**config.mk**
```make
export PLATFORM = ihp-sg13g2
export DESIGN_NAME = qs_fifo_flex
export DESIGN_NICKNAME = d
export VERILOG_FILES = /design/src/rtl/qs_fifo_flex.sv
export SDC_FILE = /design/constraint.sdc
export NUM_CORES = 1
export LEC_CHECK = 0
export ABC_AREA = 1
export BUFFER_PORTS_ARGS = -buffer_cell sg13g2_buf_2
export CAP_MARGIN = 20
export CELL_PAD_IN_SITES_DETAIL_PLACEMENT = 1
export CELL_PAD_IN_SITES_GLOBAL_PLACEMENT = 1
export CORE_MARGIN = 30
export CORE_UTILIZATION = 54
export CTS_BUF_LIST = sg13g2_buf_4
export CTS_CLUSTER_SIZE = 7
export DETAILED_ROUTE_END_ITERATION = 8
export GPL_ROUTABILITY_DRIVEN = 0
export MAX_ROUTING_LAYER = Metal4
export PLACE_DENSITY = 0.95
export SLEW_MARGIN = 30
export SYNTH_ARGS = -nofsm -noshare
export SYNTH_HDL_FRONTEND = slang
export SYNTH_SLANG_ARGS = --single-unit
export TNS_END_PERCENT = 30
```
**constraint.sdc**
```tcl
create_clock -name clk -period 1.8 [get_ports clk]
set_input_delay 0.54 -clock clk [delete_from_list [all_inputs] [get_ports clk]]
set_output_delay 0.54 -clock clk [all_outputs]
set_load 0.03 [all_outputs]
```
**src/rtl/qs_fifo_flex.sv**
```systemverilog
// Synchronous elastic buffer for the qs datapath: any depth, FWFT or registered
// read, occupancy count, programmable almost flags and sticky error flags.
module qs_fifo_flex #(
    parameter int DATA_W    = 8,
    parameter int DEPTH     = 16,
    parameter int FWFT      = 1,
    parameter int AF_THRESH = DEPTH - 2,
    parameter int AE_THRESH = 1,
    localparam int CNT_W    = $clog2(DEPTH + 1)
) (
    input  logic              clk,
    input  logic              reset_n,
    input  logic              push_i,
    input  logic [DATA_W-1:0] push_data_i,
    input  logic              pop_i,
    output logic [DATA_W-1:0] pop_data_o,
    output logic              full_o,
    output logic              empty_o,
    output logic              almost_full_o,
    output logic              almost_empty_o,
    output logic [CNT_W-1:0]  count_o,
    output logic              overflow_o,
    output logic              underflow_o,
    input  logic              err_clr_i
);

    localparam int PTR_W_RAW = $clog2(DEPTH);
    localparam int PTR_W     = (PTR_W_RAW < 1) ? 1 : PTR_W_RAW;

    localparam logic [PTR_W-1:0] PTR_LAST = PTR_W'(DEPTH - 1);
    localparam logic [CNT_W-1:0] CNT_FULL = CNT_W'(DEPTH);
    localparam logic [CNT_W-1:0] AF_LVL   = CNT_W'(AF_THRESH);
    localparam logic [CNT_W-1:0] AE_LVL   = CNT_W'(AE_THRESH);

    logic [DATA_W-1:0] mem [DEPTH];

    logic [PTR_W-1:0]  wr_ptr_q, wr_ptr_d;
    logic [PTR_W-1:0]  rd_ptr_q, rd_ptr_d;
    logic [CNT_W-1:0]  count_q, count_d;
    logic              overflow_q, overflow_d;
    logic              underflow_q, underflow_d;

    logic              full;
    logic              empty;
    logic              push_acc;
    logic              pop_acc;
    logic              push_err;
    logic              pop_err;
    logic [DATA_W-1:0] head_data;

    assign full  = (count_q == CNT_FULL);
    assign empty = (count_q == '0);

    // A push into a full FIFO is still taken when a pop frees the head slot.
    always_comb begin
        push_acc = push_i & (~full | pop_i);
        pop_acc  = pop_i & ~empty;
        push_err = push_i & full & ~pop_i;
        pop_err  = pop_i & empty;
    end

    always_comb begin
        wr_ptr_d = wr_ptr_q;
        rd_ptr_d = rd_ptr_q;
        if (push_acc) begin
            wr_ptr_d = (wr_ptr_q == PTR_LAST) ? '0 : wr_ptr_q + PTR_W'(1);
        end
        if (pop_acc) begin
            rd_ptr_d = (rd_ptr_q == PTR_LAST) ? '0 : rd_ptr_q + PTR_W'(1);
        end
    end

    always_comb begin
        count_d = count_q;
        case ({push_acc, pop_acc})
            2'b10:   count_d = count_q + CNT_W'(1);
            2'b01:   count_d = count_q - CNT_W'(1);
            default: count_d = count_q;
        endcase
    end

    // Set has priority over clear so an error in the clearing cycle is not lost.
    always_comb begin
        overflow_d  = (overflow_q & ~err_clr_i) | push_err;
        underflow_d = (underflow_q & ~err_clr_i) | pop_err;
    end

    always_ff @(posedge clk or negedge reset_n) begin
        if (!reset_n) begin
            wr_ptr_q    <= '0;
            rd_ptr_q    <= '0;
            count_q     <= '0;
            overflow_q  <= 1'b0;
            underflow_q <= 1'b0;
        end else begin
            wr_ptr_q    <= wr_ptr_d;
            rd_ptr_q    <= rd_ptr_d;
            count_q     <= count_d;
            overflow_q  <= overflow_d;
            underflow_q <= underflow_d;
        end
    end

    always_ff @(posedge clk) begin
        if (push_acc) begin
            mem[wr_ptr_q] <= push_data_i;
        end
    end

    assign head_data = mem[rd_ptr_q];

    generate
        if (FWFT != 0) begin : g_fwft
            // Masked while empty so the uninitialised storage never leaks out.
            assign pop_data_o = empty ? '0 : head_data;
        end else begin : g_registered
            logic [DATA_W-1:0] pop_data_q, pop_data_d;

            always_comb begin
                pop_data_d = pop_data_q;
                if (pop_acc) begin
                    pop_data_d = head_data;
                end
            end

            always_ff @(posedge clk or negedge reset_n) begin
                if (!reset_n) begin
                    pop_data_q <= '0;
                end else begin
                    pop_data_q <= pop_data_d;
                end
            end

            assign pop_data_o = pop_data_q;
        end
    endgenerate

    assign count_o        = count_q;
    assign full_o         = full;
    assign empty_o        = empty;
    assign almost_full_o  = (count_q >= AF_LVL);
    assign almost_empty_o = (count_q <= AE_LVL);
    assign overflow_o     = overflow_q;
    assign underflow_o    = underflow_q;

endmodule
```
# Word level (Yosys, flattened, before mapping)
# Memories as Yosys holds them, arrays and structs flattened.
# Cells that the tools add are included.
# Widths: inputs -> output; s select.
# word_totals
reg_bits,15
mem_bits_rw,128
input_bits,13
output_inout_bits,19
word_cells,39
mem_count,1
# memory_table
memory,depth,word_bits,read_ports,rd_ports_with_merged_regs,wr,line_no,source
mem,16,8,1,0,1,35,logic [DATA_W-1:0] mem [DEPTH];
# op_classes
n_addsub,4
n_lt_le_gt_ge,2
eq_ne,5
n_mux,6
bitwise_logic,14
reduce_logical,2
# ops
cell,n
$pmux 5 s2,1
$add 4x1->4 const B,2
$eq 4x4->1 const B,2
$mux 4,2
$mux 8,1
$and 1x1->1,7
$add 5x1->5 const B,1
$eq 5x5->1 const B,1
$ge 5x4->1 const B,1
$le 5x1->1 const B,1
$logic_not 5->1,1
$sub 5x1->5 const B,1
$not 1->1,4
$or 1x1->1,3
$eq 2x1->1 const B,1
$eq 2x2->1 const B,1
$mux 1,2
$reduce_bool 2->1,1

# Depth between registers and ports, before layout
# Gate-level depths: netlist (run 1).
# logic_depth
word_depth,6
mapped_depth,10
depth_no_buf,8

# Worst setup path before layout (run 1)
# OpenSTA, ideal clock, no wires.
# synth_timing
path_kind,register to output
from,reg rd_ptr_q[0]
to,out pop_data_o[4]
t_arrival_ps,950
required_time_ps,1260
setup_slack_ps,310
path_stages_with_launch,8
path_buffers,2
cell_sequence,dfrbpq_1 -> buf_2 -> nor2_2 -> buf_1 -> a22oi_1 -> nand3_1 -> nand3_1 -> a21oi_1
# synth_via
elab_chain_cells,2
# synth_lines
item,line_no,source
"start, declared",38,"logic [PTR_W-1:0] rd_ptr_q, rd_ptr_d;"
"start signal, assigned",97,rd_ptr_q <= rd_ptr_d;
$mem_v2 16x8,-,
$mux 8,115,assign pop_data_o = empty ? '0 : head_data;
"end, declared",16,"output logic [DATA_W-1:0] pop_data_o,"
# No other way between the ends.

# Worst setup path after layout (run 1)
# layout_timing
from,reg rd_ptr_q[0]
to,out pop_data_o[2]
# The elaborated chain is that of the path after synthesis.

==> key figures, run 1 <==
STA
  • Slew HR: 0.8742
  • RSZ-0062 raised after global routing: true
  • Fin. max-slew vios: 0
  • Setup TNS: -2.276 ns
  • Hold WS: 0.2921 ns
  • Max Clock Freq: 477.5 MHz
  • Worst-margin pin slew: 0.3154 ns
  • Final WS setup: -0.2944 ns
  • Worst Skew: 0.02621 ns
  • Hold Vio Cnt, Final: 0
  • Fin crit share: 1.164
  • Max-fanout violation count: 1
  • Setup-failing EPs final: 8
  • Period minus WS final: 2.094 ns

Clock network
  • CTS root buf: buf_4
  • Sink Count: 143
  • CTS clk-pin slew, worst paths: 0.04 ns
  • Clk buf depth: 3
  • TritonCTS Buffers: 49
  • CTS tree: built
  • Worst-Skew Late Latency: 0.42 ns
  • # H-tree levels: 5

Global routing
  • Initial antenna violation count: 0
  • Vias in the first global route: 8171
  • Tot GR Track Use: 0.1646
  • First-pass GRT wire length: 64890 um
  • Largest net degree at the start of global routing: 17
  • Grt ovf: 0

Route
  • DRT Pass-1 Iters: 5
  • WL Metal3: 17330 um
  • Wire length on Metal2: 20850 um
  • Wire per inst: 36.55 um
  • Vias/cell: 6.960
  • Wirelength, routed: 43460 um
  • Initial DRC Count: 821
  • WL Metal4: 5279 um
  • DRC Markers: 0
  • DR vias: 8275
  • Antenna-violating nets left: 0
  • Top sig layer: Metal4

Power
  • Power Dens Cells: 906.2 mW/mm2
  • Maximum vdd drop: 18550 uV
  • Leakage: 501.3 nW
  • Pwr Total: 14.93 mW

Floorplan
  • N_taps: 0
  • Core area: 0.02538 mm2
  • Die W: 220.2 um
  • Die ar.: 0.04847 mm2
  • Height of the die: 220.2 um
  • Initial Utilization: 0.5458
  • IO Count: 32
  • Placement Rows: 42

Yosys
  • Mapped cell area: 0.01385 mm2
  • Gate Count Post-Synth: 919
  • Synth warn: 1
  • FF+latch count, synth: 143
  • Top post-synthesis cells by area: dfrbpq_1 51%, nand2_1 14%, nand4_1 9.0%
  • Synth Area per Inst: 15.07 um2
  • Area leader, netlist: dfrbpq_1
  • Main synth FF type: dfrbpq_1
  • Share of the synthesized area in the top cell type: 0.5058
  • Most frequent cells after synthesis: 267 x nand2_1, 143 x dfrbpq_1, 115 x nand4_1
  • Sequential fraction of the synthesis area: 0.5058
  • Distinct cells, synth: 23
  • Cell with the most instances after synthesis: nand2_1

Critical path
  • Crit-path max FO: 5
  • Required time of the critical path: 1.26 ns
  • Worst Setup Start Kind: register
  • Setup CP Type: register to output pin
  • CP Data Arrival Time: 1.55 ns
  • Crit end category: output pin

Placement
  • IO Port Bufs: 31
  • Detailed placement HPWL: 26820 um
  • Cell Area, Placed: 0.01530 mm2
  • Worst slack at placement: 0.009647 ns
  • Post-Place Cells: 1122

Run
  • Max-Cap Viols: 0

Run status
  • Violated checks: fanout limit, setup timing
  • Status: finished, violations left

Min path
  • Worst min path class: register to register

Final layout
  • Area of the multi-input gates: 0.005734 mm2
  • Util after Layout: 0.6491
  • Final non-filler cell total: 1189
  • Area growth, synth to finish: 18.93%
  • Reg area: 0.007014 mm2
  • Inserted Diodes: 0
  • Fin area: 0.01647 mm2
  • Final net count: 1189
  • Fill cells: 1731
  • Proportion of layout cells with a drive suffix above 1: 0.1262
==> layout make-up <==
class | instances | area share
inverter | 29 | 0.01068
tie | 128 | 0.05639
clock buffer | 49 | 0.04318
clock inverter | 15 | 0.004957
sequential | 143 | 0.4258
multi-input combinational | 650 | 0.3481
timing repair buffer | 175 | 0.1109
==> cell usage in the layout, fill, tap and decap left out, types with 6 or more instances in the layout <==
cell      instances
buf_2            41
tiehi           128
a22oi_1          19
nand2b_1         67
buf_8            25
inv_1            38
buf_1           103
nor2_1           13
buf_4            54
o21ai_1          22
a21oi_1          16
xnor2_1           6
nand3_1         103
nand4_1         115
nand2_1         266
a21oi_2           8
dfrbpq_1        138
==> sequential cells by signal (all words and copies together), names as in the netlist <==
signal	cells
underflow_o	1
wr_ptr_q	4
mem	128
rd_ptr_q	4
count_o	5
overflow_o	1
==> layer usage <==
metal | GRT usage | up-vias
Metal1 | - | 3633
Metal2 | 0.3092 | 3963
Metal3 | 0.1632 | 679
Metal4 | 0.02159 | 0
Metal5 | - | -
==> path summary, 6_finish.rpt <==
path | start | endpoint | slack [ns] | cells after the start
min in group asynchronous | reset_n | wr_ptr_q[1] | 0.39 | 1
max reg2reg | count_o[2] | mem[10][1] | 0.20 | 9
min reg2reg | overflow_o | overflow_o | 0.29 | 2
min | overflow_o | overflow_o | 0.29 | 2
max in group asynchronous | reset_n | wr_ptr_q[3] | 1.15 | 2
max | rd_ptr_q[0] | pop_data_o[2] | -0.29 | 9
==> worst max-delay path, stage by stage, from the launching register on <==
cell and delay [ns]:
dfrbpq_2 0.25, buf_8 0.10, nor2_2 0.08, buf_8 0.10, buf_8 0.08, a22oi_1 0.08, nand3_1 0.07, nand3_1 0.12
a21oi_2 0.15, buf_8 0.12
==> logic make-up (layout without fill, tap and decap cells) <==
logic type | after synthesis | after routing | synth area share
xor+xnor | 6 | 6 | 0.006288
flops | 143 | 143 | 0.5058
buf+inv | 125 | 268 | 0.08345
simple gates | 579 | 579 | 0.3589
compound gates | 65 | 65 | 0.04501
other cells | 1 | 128 | 0.0005240
==> what timing repair did <==
| action | CTS | global route |
|---|---|---|
| setup buffers | 4 | 0 |
| setup endpoints to repair | 8 | 10 |
| hold buffers | 0 | 0 |
| pin swaps | 15 | 19 |
| gates resized for setup | 48 | 17 |
==> power breakdown <==
part	internal (mW)	switching [mW]	total, mW
sequential	6.27	0.795	7.07
combinational	2.26	3.54	5.80
clock	1.02	1.03	2.06
No activity file was read; power rests on OpenSTA's default activity.
==> inputs of run 2 (changes only) <==
==> constraint.sdc (replaced) <==
create_clock -name clk -period 1.8 [get_ports clk]
set_input_delay 0.36 -clock clk [delete_from_list [all_inputs] [get_ports clk]]
set_output_delay 0.36 -clock clk [all_outputs]
set_load 0.03 [all_outputs]
==> run 2 against run 1 <==
The run still ends with fanout limit, setup timing unresolved. Final cell count is 0.17% lower. Sequential cell count stayed put. Power is 0.64% higher. Die area stayed put. Non-clock buffer count is 2 lower. First-iteration DRC count is 14% higher. Setup slack worse by 0.020 ns. Critical path type unchanged. Largest power group unchanged.
==> key figures, run 2 (same netlist as run 1, synthesis figures left out) <==
Critical path
  • CP Data Arrival Time: 1.75 ns
  • Worst Setup Start Kind: register
  • R2R depth: 8
  • Worst R2R End: mem[10][5]
  • Reg2reg setup slack: 0.11 ns
  • Setup CP Type: register to output pin
  • Worst r2r src: count_o[1]
  • Required time of the critical path: 1.44 ns
  • Crit end category: output pin
  • Crit path launch: rd_ptr_q[0]
  • Crit-path max FO: 5

STA
  • Worst-margin pin slew: 0.4723 ns
  • Setup TNS: -1.718 ns
  • Period minus WS final: 2.114 ns
  • Hold Vio Cnt, Final: 0
  • Max-fanout violation count: 1
  • Max Clock Freq: 472.9 MHz
  • Setup-failing EPs final: 8
  • RSZ-0062 raised after global routing: true
  • Slew HR: 0.8116
  • Final WS setup: -0.3144 ns
  • Fin. max-slew vios: 0
  • Worst Skew: 0.01861 ns
  • Hold WS: 0.1674 ns
  • Fin crit share: 1.175

Final layout
  • Most common cell after layout, fill and taps aside: nand2_1
  • Most frequent cells in the layout: 266 x nand2_1, 140 x dfrbpq_1, 128 x tiehi, 115 x nand4_1, 103 x nand3_1
  • Area of the multi-input gates: 0.005735 mm2
  • Fill cells: 1733
  • Final net count: 1187
  • Max reg flops: 128
  • Inserted Diodes: 0
  • Biggest register: mem
  • Area growth, synth to finish: 18.67%
  • Reg area: 0.007011 mm2
  • Proportion of layout cells with a drive suffix above 1: 0.1272

Global routing
  • Initial antenna violation count: 0
  • Tot GR Track Use: 0.1644
  • First-pass GRT wire length: 64840 um
  • Grt ovf: 0
  • Vias in the first global route: 8123
  • Largest net degree at the start of global routing: 17

Clock network
  • Hold_buf cts: 0
  • Sink Count: 143
  • CTS root buf: buf_4
  • TritonCTS Buffers: 49
  • Worst-Skew Late Latency: 0.42 ns
  • # H-tree levels: 5
  • CTS tree: built
  • CTS clk-pin slew, worst paths: 0.05 ns
  • Clk buf depth: 3

Route
  • Antenna-violating nets left: 0
  • Vias/cell: 7.251
  • DRC Markers: 0
  • Wirelength, routed: 46020 um
  • Initial DRC Count: 938
  • DRT Pass-1 Iters: 5
  • DR vias: 8607
  • Wire per inst: 38.77 um

Floorplan
  • Placement Rows: 42
  • Die ar.: 0.04847 mm2
  • Die W: 220.2 um
  • N_taps: 0
  • IO Count: 32
  • Height of the die: 220.2 um
  • Initial Utilization: 0.5458
  • Core area: 0.02538 mm2

Min path
  • Hold EP: underflow_o
  • Min-delay src: err_clr_i
  • Worst min path class: input port to register
  • Hold-critical path depth: 3

Power
  • Power Dens Cells: 914.0 mW/mm2
  • Pwr Total: 15.02 mW
  • Leakage: 501.1 nW
  • Maximum vdd drop: 10860 uV

Placement
  • Detailed placement HPWL: 26290 um
  • IO Port Bufs: 31

Run status
  • Violated checks: fanout limit, setup timing
  • Status: finished, violations left

Run
  • Max-Cap Viols: 0
==> run 2: cell types whose count changed in the layout (fill, tap and decap cells not counted), sizes merged <==
cell and delta:
buf -2
==> run 2: layout make-up <==
class / count / share of cell area
flip-flops and latches: 143 / 0.4265
inverters: 29 / 0.01027
repair buffers: 173 / 0.1095
tie cells: 128 / 0.05652
clock buffers: 49 / 0.04327
multi-input cells: 650 / 0.3489
clock inverters: 15 / 0.004967
==> run 2: report_power, final <==
group | total [mW] | switching (mW) | internal [mW]
Sequential | 7.01 | 0.740 | 6.27
Clock | 2.04 | 1.01 | 1.02
Combinational | 5.98 | 3.76 | 2.22
==> run 2: worst max-delay path by stage <==
stage / endpoint / slack, ns / cells after the start
finish: pop_data_o[5] / -0.31 / 10
global route: pop_data_o[5] / -0.37 / 10
CTS: pop_data_o[4] / -0.12 / 9
detailed placement: pop_data_o[4] / 0.08 / 8
global placement: mem[13][5] / 0.17 / 9
floorplan: pop_data_o[4] / 0.49 / 7
==> run 2: critical path, cell delays in order (launching register included) <==
cell	delay [ns]
dfrbpq_2	0.22
buf_2	0.09
nor2_2	0.12
buf_8	0.13
buf_16	0.07
buf_1	0.12
a21oi_1	0.09
nand3_1	0.08
nand3_1	0.11
a21oi_1	0.13
buf_4	0.16
==> run 2: repair_timing <==
action                     4_1_cts  5_1_grt
pin swaps                       14       24
setup endpoints to repair        8       51
resized for setup               59       15
setup buffers                    4       18
==> run 2: stage by stage <==
step / std cells / cell area [um2] / setup slack [ns] / utilization
floorplan: 1046 / 14770 / 0.4898 / -
global placement: 1101 / 15000 / 0.1742 / 0.5909
detailed placement: 1102 / 15000 / 0.07679 / 0.5912
CTS: 1170 / 16120 / -0.1222 / 0.6352
global route: 1187 / 16440 / -0.3730 / 0.6477
finish: 1187 / 16440 / -0.3144 / 0.6477
==> run 2: metal layers <==
| metal | global-route usage | routed length [um] | vias up |
|---|---|---|---|
| Metal4 | 0.02357 | 7512 | 0 |
| Metal5 | - | 0 | - |
| Metal2 | 0.3132 | 21460 | 4096 |
| Metal1 | - | - | 3612 |
| Metal3 | 0.1581 | 17050 | 899 |
==> inputs of run 3 (changes only) <==
--- a/config.mk
+++ b/config.mk
@@ -6,11 +6,11 @@
 export NUM_CORES = 1
 export LEC_CHECK = 0
 export ABC_AREA = 1
-export BUFFER_PORTS_ARGS = -buffer_cell sg13g2_buf_2
+export BUFFER_PORTS_ARGS = -buffer_cell sg13g2_buf_4
 export CAP_MARGIN = 20
 export CELL_PAD_IN_SITES_DETAIL_PLACEMENT = 1
 export CELL_PAD_IN_SITES_GLOBAL_PLACEMENT = 1
-export CORE_MARGIN = 30
+export CORE_MARGIN = 25
 export CORE_UTILIZATION = 54
 export CTS_BUF_LIST = sg13g2_buf_4
 export CTS_CLUSTER_SIZE = 7
==> run 3 against run 2 <==
The flow still finishes with violations (fanout limit, setup timing). Die area down 8.9%. Power up 1.0%. Count of clock-buffer cells in the layout unchanged. Sequential power up 1%. Worst hold slack better by 0.0029 ns. Fmax up 5.4%. Final cell count down 0.51%. Critical path depth down 1. Clock skew up 0.0047 ns. Global-route usage up 1.9 points.
==> key figures, run 3 (same netlist as run 1, synthesis figures left out) <==
Final layout
  • Proportion of layout cells with a drive suffix above 1: 0.1211
  • Fill cells: 1664
  • Final net count: 1181
  • Most common cell after layout, fill and taps aside: nand2_1
  • Max reg flops: 128
  • Inserted Diodes: 0
  • Most frequent cells in the layout: 266 x nand2_1, 141 x dfrbpq_1, 128 x tiehi, 115 x nand4_1, 103 x nand3_1
  • Area growth, synth to finish: 18.98%
  • Biggest register: mem

Global routing
  • Tot GR Track Use: 0.1830
  • Largest net degree at the start of global routing: 17
  • First-pass GRT wire length: 65820 um
  • Vias in the first global route: 8131
  • Initial antenna violation count: 0
  • Grt ovf: 0

Power
  • Power Dens Cells: 920.9 mW/mm2
  • Leakage: 456.5 nW
  • Pwr Total: 15.18 mW
  • Maximum vdd drop: 18770 uV

STA
  • Max Clock Freq: 498.6 MHz
  • Final WS setup: -0.2054 ns
  • Period minus WS final: 2.005 ns
  • Fin. max-slew vios: 0
  • Fin crit share: 1.114
  • Setup-failing EPs final: 8
  • Max-fanout violation count: 1
  • Hold WS: 0.1703 ns
  • Hold Vio Cnt, Final: 0
  • RSZ-0062 raised after global routing: true
  • Worst Skew: 0.02329 ns
  • Worst-margin pin slew: 0.4401 ns
  • Slew HR: 0.8245

Clock network
  • CTS tree: built
  • Worst-Skew Late Latency: 0.42 ns
  • CTS root buf: buf_4
  • CTS clk-pin slew, worst paths: 0.05 ns
  • Clk buf depth: 3
  • Sink Count: 143
  • TritonCTS Buffers: 49
  • Hold_buf cts: 0
  • # H-tree levels: 5

Floorplan
  • Placement Rows: 41
  • N_taps: 0
  • Die W: 210.2 um
  • Die ar.: 0.04417 mm2
  • Height of the die: 210.2 um
  • IO Count: 32
  • Core area: 0.02470 mm2
  • Initial Utilization: 0.5608

Min path
  • Worst min path class: input port to asynchronous set/reset pin

Placement
  • Detailed placement HPWL: 26400 um
  • IO Port Bufs: 31

Route
  • Wirelength, routed: 46360 um
  • DRT Pass-1 Iters: 7
  • Vias/cell: 7.414
  • Wire per inst: 39.25 um
  • DRC Markers: 0
  • DR vias: 8756
  • Initial DRC Count: 1224
  • Antenna-violating nets left: 0

Critical path
  • Required time of the critical path: 1.44 ns
  • Setup CP Type: register to output pin
  • Crit end category: output pin
  • Crit-path max FO: 5
  • Worst Setup Start Kind: register
  • CP Data Arrival Time: 1.65 ns

Run status
  • Violated checks: fanout limit, setup timing
  • Status: finished, violations left

Run
  • Max-Cap Viols: 0
[run 3: changes by cell type in the layout (fill, tap and decap cells not counted), sizes merged]
cell,previous run,this run
buf,222,216
[run 3: metal layers]
metal,wire length (um),track usage,share of wire
Metal5,0,-,0
Metal4,7130,0.02093,0.15
Metal2,20510,0.3381,0.44
Metal3,18720,0.1884,0.40
[run 3: report_power, final]
group	switching [mW]	internal, mW
sequential	0.846	6.27
clock	1.03	1.02
combinational	3.75	2.27
total	5.62	9.56
[run 3: path summary, 6_finish.rpt]
check                      slack, ns            end  depth (start not counted)           start
setup / recovery               -0.21  pop_data_o[6]                          9     rd_ptr_q[0]
hold / removal                  0.17     count_o[0]                          1         reset_n
setup reg to reg                0.06      mem[3][1]                          6     wr_ptr_q[2]
hold reg to reg                 0.30      mem[5][2]                          2       mem[5][2]
max in group asynchronous       1.31    wr_ptr_q[1]                          2         reset_n
min in group clk                0.17      mem[8][1]                          3  push_data_i[1]
[run 3: critical path: stages, from the launching register on]
cell and delay, ns:
dfrbpq_2 0.24, buf_8 0.11, buf_16 0.08, buf_16 0.07, nand2b_1 0.04, nand3_1 0.17, nand3_1 0.12, nand3_1 0.17
a21oi_2 0.12, buf_8 0.11
[run 3: what timing repair did]
item,4_1_cts,5_1_grt
endpoints found under the setup margin,8,8
pin swaps,17,13
setup buffers,7,5
resized for setup,58,5
[run 3: cell type report]
cell class,count,area (um2),area share
clock buffers,49,711.2,0.04316
clock inverters,15,81.65,0.004954
inverters,29,177.8,0.01079
multi-input cells,650,5730,0.3477
flip-flops and latches,143,7009,0.4253
tie cells,128,929.0,0.05637
repair buffers,167,1842,0.1117
[run 3: stage by stage]
stage / TNS (ns) / worst slack [ns] / std cells / instance area [um2] / util
floorplan: 0 / 0.4898 / 1046 / 14770 / -
global placement: 0 / 0.1586 / 1105 / 15190 / 0.6152
finish: -1.195 / -0.2054 / 1181 / 16480 / 0.6673
global route: -1.967 / -0.2869 / 1181 / 16480 / 0.6673
CTS: -0.3684 / -0.06629 / 1176 / 16410 / 0.6644
detailed placement: 0 / 0.1054 / 1105 / 15190 / 0.6152
